<file path="config.mk">
export PLATFORM = ihp-sg13g2
export DESIGN_NAME = load_store_unit
export DESIGN_NICKNAME = d
export VERILOG_FILES = /design/src/rtl/load_store_unit.sv
export SDC_FILE = /design/constraint.sdc
export NUM_CORES = 1
export LEC_CHECK = 0
export BUFFER_PORTS_ARGS = -buffer_cell sg13g2_buf_2
export CAP_MARGIN = 20
export CORE_MARGIN = 18
export CORE_UTILIZATION = 55
export DETAILED_ROUTE_END_ITERATION = 7
export GPL_ROUTABILITY_DRIVEN = 0
export PLACE_DENSITY = 0.88
export SETUP_SLACK_MARGIN = 0.05
export SLEW_MARGIN = 10
export SYNTH_ARGS = -nofsm -noshare
export SYNTH_HDL_FRONTEND = slang
export SYNTH_SLANG_ARGS = --single-unit
</file>
<file path="constraint.sdc">
create_clock -name clk -period 3.4 [get_ports clk]
set_clock_uncertainty 0.2 [all_clocks]
set_input_delay 0.34 -clock clk [delete_from_list [all_inputs] [get_ports clk]]
set_output_delay 0.34 -clock clk [all_outputs]
set_load 0.01 [all_outputs]
</file>
<file path="src/rtl/load_store_unit.sv">
`default_nettype none
// ============================================================================
// Module   : load_store_unit
// Brief    : RV32I memory-stage load/store unit. Big-endian byte lanes.
//            Sub-word stores use read-modify-write. Optional macro
//            MISALIGN_TRAP_EN flags misaligned accesses.
// Revision : 1.0 - initial release
// ============================================================================
module load_store_unit #(
  parameter int XLEN = 32
) (
  input  logic            clk,
  input  logic            rst,
  input  logic            req_valid,
  input  logic            req_we,
  input  logic [2:0]      funct3,
  input  logic [XLEN-1:0] addr,
  input  logic [XLEN-1:0] wdata,
  output logic [XLEN-1:0] rdata,
  output logic            stall,
  output logic            misalign,
  output logic [XLEN-1:0] mem_addr,
  output logic            mem_we,
  output logic [XLEN-1:0] mem_wd,
  input  logic [XLEN-1:0] mem_rd
);

  typedef enum logic [0:0] {
    S_IDLE  = 1'b0,
    S_WRITE = 1'b1
  } state_t;

  state_t          r_state;
  logic [XLEN-1:0] r_merged;
  logic [XLEN-1:0] r_addr;

  logic            w_known;
  logic            w_byte;
  logic            w_half;
  logic            w_word;
  logic            w_trap;
  logic            w_go;
  logic [XLEN-1:0] w_word_addr;
  logic [XLEN-1:0] w_merged;
  logic [7:0]      w_byte_val;
  logic [15:0]     w_half_val;

  assign w_known     = req_valid && (funct3 inside {3'd0, 3'd1, 3'd2, 3'd4, 3'd5});
  assign w_byte      = (funct3[1:0] == 2'b00);
  assign w_half      = (funct3[1:0] == 2'b01);
  assign w_word      = (funct3 == 3'd2);
  assign w_word_addr = {addr[XLEN-1:2], 2'b00};

`ifdef MISALIGN_TRAP_EN
  assign w_trap = w_known && ((w_half && addr[0]) || (w_word && (addr[1:0] != 2'b00)));
`else
  assign w_trap = 1'b0;
`endif

  assign w_go = w_known && !w_trap && (r_state == S_IDLE);

  // Offset 0 is the most significant lane of the word.
  always_comb begin
    w_byte_val = mem_rd[7:0];
    case (addr[1:0])
      2'd0:    w_byte_val = mem_rd[31:24];
      2'd1:    w_byte_val = mem_rd[23:16];
      2'd2:    w_byte_val = mem_rd[15:8];
      default: w_byte_val = mem_rd[7:0];
    endcase
    w_half_val = addr[1] ? mem_rd[15:0] : mem_rd[31:16];
  end

  always_comb begin
    w_merged = mem_rd;
    if (w_byte) begin
      case (addr[1:0])
        2'd0:    w_merged[31:24] = wdata[7:0];
        2'd1:    w_merged[23:16] = wdata[7:0];
        2'd2:    w_merged[15:8]  = wdata[7:0];
        default: w_merged[7:0]   = wdata[7:0];
      endcase
    end else if (addr[1]) begin
      w_merged[15:0] = wdata[15:0];
    end else begin
      w_merged[31:16] = wdata[15:0];
    end
  end

  always_comb begin
    rdata    = '0;
    stall    = 1'b0;
    misalign = 1'b0;
    mem_we   = 1'b0;
    mem_wd   = wdata;
    mem_addr = w_word_addr;
    if (rst) begin
      mem_we = 1'b0;
    end else if (r_state == S_WRITE) begin
      mem_we   = 1'b1;
      mem_wd   = r_merged;
      mem_addr = r_addr;
    end else begin
      misalign = w_trap;
      if (w_go) begin
        if (!req_we) begin
          case (funct3)
            3'd0:    rdata = {{24{w_byte_val[7]}}, w_byte_val};
            3'd1:    rdata = {{16{w_half_val[15]}}, w_half_val};
            3'd4:    rdata = {24'd0, w_byte_val};
            3'd5:    rdata = {16'd0, w_half_val};
            default: rdata = mem_rd;
          endcase
        end else if (w_word) begin
          mem_we = 1'b1;
        end else begin
          stall = 1'b1;
        end
      end
    end
  end

  // A reset landing in WRITE drops the pending merged word unwritten.
  always_ff @(posedge clk or posedge rst) begin
    if (rst) begin
      r_state  <= S_IDLE;
      r_merged <= '0;
      r_addr   <= '0;
    end else begin
      case (r_state)
        S_IDLE: begin
          if (w_go && req_we && !w_word) begin
            r_merged <= w_merged;
            r_addr   <= w_word_addr;
            r_state  <= S_WRITE;
          end
        end
        default: r_state <= S_IDLE;
      endcase
    end
  end

endmodule
`default_nettype wire

</file>
**Word level (Yosys, flattened, before mapping)**

Cells that the tools add are included.

- Memories kept: 0
- Input port bits: 103
- Latch bits: 0
- Flip-flop bits (word level): 63
- Bits in writable memories: 0
- Memory bits (read-only): 0

- Bitwise logic cells: 1
- Order comparisons: 0
- Mux-type cells: 30
- Equality and inequality tests: 6
- $add $sub $neg: 0
- $mul: 0
- Div/mod/pow operators: 0
- Reductions and logical operators: 11
- Shift operators: 0

Operators by type and width:

| cell | number |
|---|---|
| 2-to-1 mux 32 bit | 9 |
| case mux 32 bit (4 select lines) | 1 |
| 2-to-1 mux 16 bit | 3 |
| 2-to-1 mux 8 bit | 4 |
| case mux 8 bit (3 select lines) | 1 |
| 2-to-1 mux 1 bit | 12 |
| equality test 3 bit (second input constant) | 2 |
| nonzero test 5 bit | 1 |
| logical AND 1 bit | 4 |
| logical NOT 2 bit | 2 |
| equality test 3 x 1 -> 1 bit (second input constant) | 1 |
| equality test 3 x 2 -> 1 bit (second input constant) | 1 |
| logical NOT 3 bit | 1 |
| OR reduction 3 bit | 1 |
| equality test 2 x 1 -> 1 bit (second input constant) | 1 |
| equality test 2 bit (second input constant) | 1 |
| AND reduction 2 bit | 1 |
| logical NOT 1 bit | 1 |
| inverter 1 bit | 1 |

**Logic depth before layout (Yosys ltp)**

Gate-level depths: netlist of the first run.

- Depth after elaboration: 8
- Gate-level depth with buffers: 7
- Depth with buffers taken out: 5

**Worst setup path after synthesis of the first run**

OpenSTA, ideal clock, no wires.

- Kind: input-to-output
- From: input port addr[1]
- To: output port rdata[20]
- Path slack: 1.833 ns
- Data required time: 2.860 ns
- Path buffers: 3
- Stages on the path: 7
- Arrival time: 1.027 ns
- Path through: buf_8 -> mux2_1 -> and3_2 -> o21ai_1 -> buf_4 -> buf_8 -> a21oi_1

- Word-level cells in the longest chain between the ends: 7
- Elaborated cells on any way between the ends: 10
- Classes of those cells: 2 x eq/ne; 7 x mux; 1 x reduce/logical

RTL lines:

| item | RTL line | source |
|---|---|---|
| from (decl) | 17 | `input logic [XLEN-1:0] addr,` |
| equality test 2 bit (tied with other cells) | 65 | `case (addr[1:0])` |
| case mux 8 bit (3 select lines) | 65 |  |
| case mux 32 bit (4 select lines) (*) | 107 | `case (funct3)` |
| 2-to-1 mux 32 bit (*) | 106 | `if (!req_we) begin` |
| 2-to-1 mux 32 bit (*) | 105 | `if (w_go) begin` |
| 2-to-1 mux 32 bit (*) | 99 | `end else if (r_state == S_WRITE) begin` |
| 2-to-1 mux 32 bit (*) | 97 | `if (rst) begin` |
| to (decl) | 19 | `output logic [XLEN-1:0] rdata,` |

Every way passes the cells marked *; elsewhere a longest branch is shown, timed or not.

**Final worst setup path of the first run**

- From: register r_state
- To: output port mem_addr[28]

- Word-level cells in the longest chain between the ends: 2

RTL lines:

| item | RTL line | source |
|---|---|---|
| from (decl) | 33 | `state_t r_state;` |
| from (signal assigned) | 126 | `r_state <= S_IDLE;` |
| from (signal assigned) | 135 | `r_state <= S_WRITE;` |
| from (signal assigned) | 138 | `default: r_state <= S_IDLE;` |
| 2-to-1 mux 32 bit | 99 |  |
| 2-to-1 mux 32 bit | 97 |  |
| to (decl) | 22 | `output logic [XLEN-1:0] mem_addr,` |

Every way passes these cells.

==> results.env, run 1 <==
CTS_TREE='built'
CTS_HTREE_LEVELS=4
DPL.HPWL_MM=18.4
UNREPAIRED_SETUP_ENDPOINTS_AFTER_GLOBAL_ROUTING='no'
DETAIL-ROUTE-ANTENNA-NETS=0
YOSYS_MOST_USED_DFF='dfrbpq_1'
INTERNAL_POWER_W=0.00176
START_UTIL_PCT=56.0
CLKLATENCYLATEPIN_NS=0.33
GRT_MOST_USED_LAYER='Metal2'
DRV_SLEW=0
SETUP.WORST_PATH.START_CLASS='flop'
FINAL.SETUP.TNS_NS=0
CP.REQUIRED_NS=2.86
CRITPATHLAUNCH='r_state'
FINALSETUPVIOLATIONS=0
ANTENNA_FOUND_INITIAL=0
FIN_CRIT_SH_PCT=69.2
POWERDENSITY_mW_PER_MM2=206
CTS_MAX_PATH_BUFFERS=2
FINALHOLDWORSTSLACK_NS=0.0162
GR-USAGE-METAL2_PCT=27.8
MOST_FREQUENT_CELL_AFTER_SYNTHESIS='mux2_1'
NETLIST_TOP_CELLS_AREA='dfrbpq_1, mux2_1, a21oi_1, o21ai_1, nand2_1'
CRIT-REG2REG-LAUNCH='r_state'
INSTANCES_NO_FILL=723
GLOBAL_ROUTE.USAGE.METAL4_PCT=0.411
FAILED_CHECKS='max-fanout violations'
DETAILROUTE.VIA_COUNT=4620
DRIVE_GT1_SHARE_PCT=30.7
P_CLK_SHARE_PCT=25.2
FINALWORSTPATHREQUIREDPERIOD_NS=2.35
GRT_PASS1_WL_MM=32.7
PLACEDCELLCOUNT=688
SYN_AREA_PER_CELL_UM2=17.3
ROUTEDWLPERCELL_UM=30.9
MAX_CAP_VIOL_COUNT=0
STATUS='complete, but fails checks'
POWER.SWITCHING_W=0.000429
SYN_INST=478
ANTENNA-DIODE-COUNT=0
DRT_PRE_ANTENNA_ITERS=5
NUMBER_OF_BUFFERS_INSERTED_DURING_CLOCK_TREE_SYNTHESIS=17
DRT_ITER0_MARKERS=358
DRC_ERRORS=0
CRITICAL_PATH_CLASS='flop to output port'
PLACEMENT.IO_BUFFERS=198
WL_MM=22.3
YS_WARN_COUNT=1
NUM_TAP_CELLS=0
CTS.REPAIR.RESIZED=0
GRT_PASS1_VIAS=4663
SWITCH_SHARE_PCT=19.6
CLOCK-SINKS=63
LEAKAGEPOWER_nW=348
MIN-DELAY-PATH-CLASS='primary input to flop'
ROW_COUNT=32
GLOBAL_ROUTE.USAGE.TOTAL_PCT=11.3
BOUNDARYPINS=202
DIE_HEIGHT_UM=159
POST_CTS.REPAIR.SETUP_BUFFERS=0
YOSYSSEQAREASHARE_PCT=37.4
GRT.OVERFLOW.TOTAL=0
SYNTH_TOP_AREA_SHARE_PCT=37.4
TOTAL_NUMBER_OF_NETS_IN_THE_FINAL_DESIGN=827
MAX_SLEW.WORST_PIN.SLEW_NS=0.349
CORE-AREA_MM2=0.0147
GRTUSAGEMETAL3_PCT=18.3
YOSYS.CELL_TYPES.COUNT=31
CLKSLEWWORSTSETUPHOLDPATHS_NS=0.03
MAXSLEWHEADROOM_PCT=86.1
YOSYS-TOP-CELLS-COUNT='mux2_1, dfrbpq_1, a21oi_1, nand2_1, o21ai_1'
DIE_X_UM=159
CLOCKROOTBUFFER='buf_4'
DIE_AREA_MM2=0.0251
PEAKVDDDROP_uV=4580
CRIT_ARRIVAL_NS=1.81
SYNTH_SEQ_CELLS=63
SYN_TO_FINAL_GROWTH_PCT=28.4
CRITICAL_PATH.MAX_FANOUT=8
CRIT_PATH_END_KIND='output port'
DRT-VIAS-PER-INSTANCE=6.39
CTS_HOLD_BUF=0
SYNTH_AREA_MM2=0.00825
WORST_HOLD_STARTPOINT='addr[26]'
COMBINATIONAL_POWER_SHARE_PCT=17.7
YOSYS.AREA.TOP_TYPE='dfrbpq_1'
PIN_COUNT_OF_THE_BIGGEST_NET_ENTERING_GLOBAL_ROUTING=17
FINAL_DESIGN_UTILIZATION_PCT=71.8
SEQUENTIALPOWERSHARE_PCT=57.1
MAX_FREQUENCY_MHz=425
FINALHOLDVIOLCOUNT=0
DRV_FANOUT=1
FF2FF_SETUP_SLACK_NS=1.73
through the flow:
| step | power [W] | setup slack, ns | instance area, µm² |
|---|---|---|---|
| floorplan | 0.00147 | 1.55 | 8270 |
| global placement | 0.00161 | 1.28 | 9920 |
| detailed placement | 0.00162 | 1.21 | 9920 |
| CTS | 0.00218 | 1.04 | 10300 |
| global route | 0.00227 | 0.931 | 10600 |
| finish | 0.00219 | 1.05 | 10600 |
cells by family after synthesis:
group | after synthesis | synth area share, %
compound gates | 114 | 14.0
flops | 63 | 37.4
buf+inv | 64 | 8.07
mux | 134 | 29.5
simple gates | 102 | 11.0
other cells | 1 | 0.0879
worst max-delay path, stage by stage (launching register included):
cell and delay [ns]:
dfrbpq_1 0.21, nor2b_1 0.32, buf_2 0.24, buf_2 0.17, buf_1 0.23, mux2_1 0.21, buf_2 0.09
layer usage:
metal   vias up  routed length, µm
Metal1     2247                  -
Metal2     2209              11200
Metal3      155              10200
Metal4        9                831
Metal5        -                 68
final timing paths:
| path | endpoint | depth (start not counted) |
|---|---|---|
| max | mem_addr[28] | 6 |
| min | r_addr[26] | 2 |
| max reg2reg | r_merged[26] | 7 |
| min reg2reg | r_merged[15] | 2 |
| max in group asynchronous | r_merged[16] | 5 |
| min in group asynchronous | r_addr[31] | 2 |
placed cells by master, fill, tap and decap left out, drive strengths merged:
master / count
a21o: 10
mux2: 134
and2: 5
a21oi: 38
inv: 16
nor2b: 14
nand2b: 11
or3: 3
nor2: 10
a22oi: 21
a221oi: 9
dlygate4sd3: 17
nor3: 4
or4: 5
o21ai: 36
or2: 6
dfrbpq: 63
nand4: 1
tielo: 3
nand2: 37
and3: 4
buf: 274
nand3b: 1
nor4: 1
power groups by stage:
| stage | combinational [W] | clock (W) | sequential, W |
|---|---|---|---|
| 4_1_cts | 0.000373 | 0.000555 | 0.00125 |
| 5_1_grt | 0.000420 | 0.000591 | 0.00126 |
| 6_report | 0.000388 | 0.000551 | 0.00125 |
| 2_1_floorplan | 0.000241 | 0 | 0.00123 |
| 3_5_place_dp | 0.000370 | 0 | 0.00125 |
| 3_3_place_gp | 0.000357 | 0 | 0.00125 |
final cells by class:
type,count,area (µm²)
clock buffer,17,392
clock inverter,1,5.44
fill,648,4150
inverter,15,88.9
multi-input combinational,350,4490
sequential,63,3090
tie,3,21.8
timing repair buffer,274,2510
registers in the layout, indices dropped and copies added (netlist names):
name      count
r_state       1
r_addr       30
r_merged     32
(Power assumes the default switching activity.)
==> run 2: changes to the inputs <==
Settings changed: ABC_AREA set to 1, CORE_UTILIZATION 55 to 47, PLACE_DENSITY 0.88 to 0.79.
Clock period 3.4 ns to 1.89 ns, I/O delays scaled along.
==> run 2 against run 1 <==
Net effect: the run still ends with max-fanout violations unresolved; hold slack worse by 0.0097 ns; combinational power is 99% higher; final cell count is 43% higher; final area is 14% higher; synthesized cell count is 52% higher; setup slack worse by 0.89 ns; sequential power is 73% higher; highest routed layer unchanged; critical path type is now primary input to flop; critical endpoint is now r_merged[10].
==> results.env, run 2 <==
LAYOUT.CELLS.MOST_COMMON='buf_2'
CLKLATENCYLATEPIN_NS=0.32
FINALHOLDVIOLCOUNT=0
MIN-DELAY-PATH-CLASS='primary input to flop'
FAILED_CHECKS='max-fanout violations'
SYN_TO_FINAL_GROWTH_PCT=35.6
LARGEST_REGISTER_FF_COUNT=32
TIMING.CRITICAL_PATH.DEPTH=9
SYNTH_SEQ_CELLS=63
CLKSLEWWORSTSETUPHOLDPATHS_NS=0.03
CLOCKROOTBUFFER='buf_4'
POWERDENSITY_mW_PER_MM2=327
LAYOUT.FILLER_CELLS=995
CRITICAL_PATH_CLASS='primary input to flop'
DIE_HEIGHT_UM=173
ROUTEDWLPERCELL_UM=24.4
GRT.OVERFLOW.TOTAL=0
FINALWORSTPATHREQUIREDPERIOD_NS=1.73
BOUNDARYPINS=202
SYN_INST=725
SLOWEST_DELAY_NS=0.39
MAX_SLEW.WORST_PIN.SLEW_NS=0.301
UNREPAIRED_SETUP_ENDPOINTS_AFTER_GLOBAL_ROUTING='no'
DRV_FANOUT=1
MOSTFREQUENTLAYOUTCELLS='buf_2, nand2_1, a21oi_1, o21ai_1, buf_1'
SEQUENTIAL_CELL_AREA_MM2=0.00309
LARGEST_DELAY_CONTRIBUTOR_FAMILY_ON_THE_CRITICAL_PATH='buffers and inverters'
TOTAL_NUMBER_OF_NETS_IN_THE_FINAL_DESIGN=1135
DRT-VIAS-PER-INSTANCE=5.70
POWER.SWITCHING_W=0.000857
NUM_TAP_CELLS=0
LEAKAGEPOWER_nW=495
CLOCK-SINKS=63
MOST_FREQUENT_CELL_AFTER_SYNTHESIS='nand2_1'
FIN_CRIT_SH_PCT=91.6
ANTENNA_FOUND_INITIAL=0
METAL2_LENGTH_MM=12.0
DRT_ITER0_MARKERS=355
SEQUENTIALPOWERSHARE_PCT=54.9
SETUP.WORST_PATH.START_CLASS='primary input'
PLACEDCELLCOUNT=955
INTERNAL_POWER_W=0.00308
P_CLK_SHARE_PCT=25.5
YOSYS-TOP-CELLS-COUNT='nand2_1, a21oi_1, o21ai_1, inv_1, dfrbpq_1'
POST_CTS.REPAIR.SETUP_BUFFERS=0
FINALSETUPVIOLATIONS=0
CP.REQUIRED_NS=1.89
WORSTREGTOREGCELLS=8
SYNTH_AREA_MM2=0.00887
MAXSLEWHEADROOM_PCT=88.0
CP.BUFFERS_INVERTERS=5
DETAILROUTE.VIA_COUNT=5879
NETLIST_TOP_CELLS_AREA='dfrbpq_1, nand2_1, a21oi_1, o21ai_1, nor2_1'
GLOBAL_ROUTE.USAGE.TOTAL_PCT=11.0
FINAL_DESIGN_UTILIZATION_PCT=64.6
DPL.HPWL_MM=20.0
PIN_COUNT_OF_THE_BIGGEST_NET_ENTERING_GLOBAL_ROUTING=17
DRV_SLEW=0
LARGEST_REGISTERS='r_merged: 32 flops, r_addr: 30 flops, r_state: 1 flops'
SLOWEST_CELL_ON_CRIT_PATH='dlygate4sd3_1'
GRT_PASS1_WL_MM=38.3
METAL4ROUTEDLENGTH_MM=1.49
COMBINATIONAL_POWER_SHARE_PCT=19.6
FINAL.SETUP.TNS_NS=0
MULTIINPUTGATEAREA_MM2=0.00474
CRIT_ARRIVAL_NS=1.73
START_UTIL_PCT=47.7
CRITICAL_PATH.MAX_FANOUT=8
DIE_X_UM=173
SYN_AREA_PER_CELL_UM2=12.2
CTS_HTREE_LEVELS=4
DIE_AREA_MM2=0.0301
SYNTH_TOP_AREA_SHARE_PCT=34.8
ANTENNA-DIODE-COUNT=0
DRC_ERRORS=0
CORE-AREA_MM2=0.0186
ROW_COUNT=36
YOSYSSEQAREASHARE_PCT=34.8
CTS_TREE='built'
YS_WARN_COUNT=1
METAL3WIRELENGTH_MM=11.7
PEAKVDDDROP_uV=11900
WL_MM=25.2
INSTANCES_NO_FILL=1031
LARGEST_REG_BY_FF_COUNT='r_merged'
YOSYS.AREA.TOP_TYPE='dfrbpq_1'
MIN_DELAY_PATH_DEPTH=4
CTS_MAX_PATH_BUFFERS=2
CRIT_PATH_END_KIND='flop'
YOSYS.CELL_TYPES.COUNT=26
DRIVE_GT1_SHARE_PCT=24.1
STATUS='complete, but fails checks'
DETAIL-ROUTE-ANTENNA-NETS=0
NUMBER_OF_BUFFERS_INSERTED_DURING_CLOCK_TREE_SYNTHESIS=17
YOSYS_MOST_USED_DFF='dfrbpq_1'
SWITCH_SHARE_PCT=21.8
GRT_PASS1_VIAS=5754
DRT_PRE_ANTENNA_ITERS=4
PLACEMENT.IO_BUFFERS=198
MAX_CAP_VIOL_COUNT=0
MAX_FREQUENCY_MHz=578
WORSTPATHCELLLIST='buf_2, nor2_2, buf_2, buf_1, a21oi_1, dlygate4sd3_1, a21oi_1, dlygate4sd3_1, o21ai_1'
==> run 2: path summary, 6_finish.rpt <==
check                             start           end  slack [ns]
setup / recovery              funct3[0]  r_merged[10]        0.16
hold / removal               mem_rd[31]  r_merged[31]       0.007
setup reg to reg                r_state  r_merged[26]        0.49
hold reg to reg            r_merged[13]  r_merged[13]        0.09
max in group asynchronous           rst    r_addr[26]        0.92
min in group asynchronous           rst    r_addr[15]        0.10
==> run 2: worst reg2reg max path: cells and delay by family (launching register included) <==
kind	cells	stage delay (ns)
flops	1	0.18
simple gates	2	0.23
compound gates	1	0.04
buf+inv	5	0.63
==> run 2: what timing repair did <==
item	4_1_cts	5_1_grt
hold endpoints to repair	53	0
endpoints found under the setup margin	0	1
hold buffers	58	0
gates resized for setup	0	1
==> run 2: final cells by class <==
type | instances | share of cell area (%)
Inverter | 68 | 3.23
Clock buffer | 17 | 3.26
Sequential cell | 63 | 25.7
Tie cell | 3 | 0.181
Multi-Input combinational cell | 535 | 39.4
Clock inverter | 1 | 0.0453
Timing Repair Buffer | 344 | 28.2
==> run 2: power groups by stage <==
stage                     clock, W  combinational, W  sequential, W
after floorplan                  0          0.000422        0.00215
after CTS                  0.00102          0.000766        0.00216
after global routing       0.00108          0.000854        0.00218
after detailed placement         0          0.000681        0.00218
final                      0.00100          0.000771        0.00216
after global placement           0          0.000669        0.00218
==> run 2: cell families after synthesis <==
kind of cell,count (synthesis),synth area share [%]
AND/OR/NAND/NOR,292,25.5
AO/OA/AOI/OAI,224,24.1
buffers and inverters,126,11.7
flip-flops,63,34.8
multiplexers,19,3.89
other,1,0.0818
==> run 2: per-layer routing <==
metal	track usage [%]	vias to the layer above	part of all wire (%)
Metal5	0	-	0.099
Metal2	26.8	2622	48
Metal4	0.269	3	5.9
Metal1	-	3035	-
Metal3	17.9	219	46
==> run 2: per-stage QoR <==
step           cell area, µm²  setup slack [ns]  hold slack, ns  total power (W)
2_1_floorplan            8890             0.245          0.0674          0.00257
3_3_place_gp            10700             0.287          0.0777          0.00285
3_5_place_dp            10700             0.260          0.0819          0.00286
4_1_cts                 12000             0.178        0.000115          0.00395
5_1_grt                 12000            0.0852          0.0194          0.00411
6_report                12000             0.159         0.00654          0.00394
==> run 3: changes to the inputs <==
Settings changed: CELL_PAD_IN_SITES_DETAIL_PLACEMENT set to 1, CELL_PAD_IN_SITES_GLOBAL_PLACEMENT set to 2, CORE_UTILIZATION 47 to 27.
==> run 3 against run 2 <==
Net effect: the run still ends with max-fanout violations unresolved; final cell count is 0.68% lower; sequential share of layout area is 0.46 points lower; final area is 1.8% higher; largest cell class unchanged.
==> results.env, run 3 (synthesis results as in run 2) <==
LARGEST_REGISTERS='r_merged: 32 flops, r_addr: 30 flops, r_state: 1 flops'
CTS_TREE='built'
CLOCKROOTBUFFER='buf_8'
FINALHOLDVIOLCOUNT=0
CRITICAL_PATH.MAX_FANOUT=8
GLOBAL_ROUTE.USAGE.TOTAL_PCT=8.26
DRIVE_GT1_SHARE_PCT=24.6
CORE-AREA_MM2=0.0321
DIE_X_UM=217
MAX_FREQUENCY_MHz=594
DETAILROUTE.VIA_COUNT=5785
ROUTEDWLPERCELL_UM=29.3
CTS.REPAIR.RESIZED=0
FF2FF_SETUP_SLACK_NS=0.40
MOSTFREQUENTLAYOUTCELLS='buf_2, nand2_1, a21oi_1, o21ai_1, buf_1'
WORST_SLACK_NS=0.206
MAXSLEWHEADROOM_PCT=84.7
DRC_ERRORS=0
CRIT_PATH_END_KIND='output port'
SYN_TO_FINAL_GROWTH_PCT=38.0
STATUS='complete, but fails checks'
LARGEST_REG_BY_FF_COUNT='r_merged'
FINALSETUPVIOLATIONS=0
DPL.HPWL_MM=24.6
DIE_HEIGHT_UM=217
RR_ENDPOINT='r_merged[24]'
FINAL.SETUP.TNS_NS=0
MIN-DELAY-PATH-CLASS='primary input to flop'
ANTENNA_FOUND_INITIAL=0
CRITICAL_PATH_CLASS='flop to output port'
START_UTIL_PCT=27.6
CRIT_ARRIVAL_NS=1.30
NUMBER_OF_BUFFERS_INSERTED_DURING_CLOCK_TREE_SYNTHESIS=17
LAYOUT.FILLER_CELLS=2448
FIN_CRIT_SH_PCT=89.1
PLACEMENT.IO_BUFFERS=198
LARGEST_REGISTER_FF_COUNT=32
DRV_FANOUT=1
DRT_ITER0_MARKERS=203
LEAKAGEPOWER_nW=1220
NUM_TAP_CELLS=0
MAX_CAP_VIOL_COUNT=0
DRT-VIAS-PER-INSTANCE=5.65
ANTENNA-DIODE-COUNT=0
TOTAL_NUMBER_OF_NETS_IN_THE_FINAL_DESIGN=1128
CTS_HTREE_LEVELS=4
FAILED_CHECKS='max-fanout violations'
BOUNDARYPINS=202
CLKLATENCYLATEPIN_NS=0.29
ROW_COUNT=47
DRT_PRE_ANTENNA_ITERS=4
WORSTREGTOREGCELLS=6
GRT_PASS1_WL_MM=44.1
CP.REQUIRED_NS=1.50
POWER_W=0.00469
LAYOUT.CELLS.MOST_COMMON='buf_2'
DETAIL-ROUTE-ANTENNA-NETS=0
CRIT-REG2REG-LAUNCH='r_state'
MAX_SLEW.WORST_PIN.SLEW_NS=0.384
PIN_COUNT_OF_THE_BIGGEST_NET_ENTERING_GLOBAL_ROUTING=17
FINALWORSTPATHREQUIREDPERIOD_NS=1.68
GRT.OVERFLOW.TOTAL=0
POWERDENSITY_mW_PER_MM2=383
SETUP.WORST_PATH.START_CLASS='flop'
PEAKVDDDROP_uV=3800
CTS_MAX_PATH_BUFFERS=2
WL_MM=30.0
GRT_PASS1_VIAS=6229
CRITPATHLAUNCH='r_state'
WORSTSETUPENDPOINT='mem_addr[29]'
DRV_SLEW=0
DETAILEDPLACE.WORSTSLACK_NS=0.229
UNREPAIRED_SETUP_ENDPOINTS_AFTER_GLOBAL_ROUTING='no'
CLKSLEWWORSTSETUPHOLDPATHS_NS=0.03
DIE_AREA_MM2=0.0472
CLOCK-SINKS=63
[run 3: cell count changes in the layout (fill, tap and decap cells not counted), sizes merged]
cell,delta
dlygate4sd3,-15
buf,+8
[run 3: routing by layer]
layer,wire length [µm],up-vias,track usage [%]
Metal4,259,0,0
Metal3,14700,48,14.4
Metal2,15000,2702,19.1
Metal5,0,-,0
Metal1,-,3035,-
[run 3: worst min-delay path by stage]
stage                      start      endpoint  slack (ns)  cells after the start
global route           wdata[10]  r_merged[10]        0.02                      5
finish                 wdata[10]  r_merged[10]        0.01                      5
CTS                    wdata[10]  r_merged[10]       0.003                      5
detailed placement   r_merged[7]   r_merged[7]        0.08                      2
global placement     r_merged[5]   r_merged[5]        0.08                      2
floorplan           r_merged[15]  r_merged[15]        0.07                      2
[run 3: repair_timing]
action | CTS | global route
setup buffers | 0 | 0
endpoints found under the hold margin | 43 | 0
hold buffers | 43 | 0
[run 3: final cells by class]
class	instances	area, µm²	share of cell area, %
clock buffer	17	749	6.12
timing repair buffer	337	3250	26.6
multi-input combinational	535	4740	38.7
sequential	63	3090	25.2
tie	3	21.8	0.178
clock inverter	1	5.44	0.0445
inverter	68	388	3.17
[run 3: worst max-delay path, cell delays in order (launching register included)]
cell      delay, ns
dfrbpq_1       0.18
nand2_1        0.07
buf_1          0.17
buf_1          0.15
buf_1          0.18
nor2_1         0.07
a21oi_1        0.08
buf_2          0.10
[run 3: stage by stage]
stage	area, µm²	cells	hold slack [ns]	utilization [%]
4_1_cts	12200	1024	0.00326	38.1
6_report	12200	1024	0.0120	38.1
3_3_place_gp	10800	963	0.0794	33.6
2_1_floorplan	8890	727	0.0674	-
5_1_grt	12200	1024	0.0218	38.1
3_5_place_dp	10800	963	0.0820	33.6
[run 3: power by group]
group          total, W  internal, W  switching [W]
Combinational  0.000781     0.000335       0.000445
Sequential      0.00217      0.00209      0.0000719
Clock           0.00175      0.00127       0.000480
Total           0.00469      0.00369       0.000997
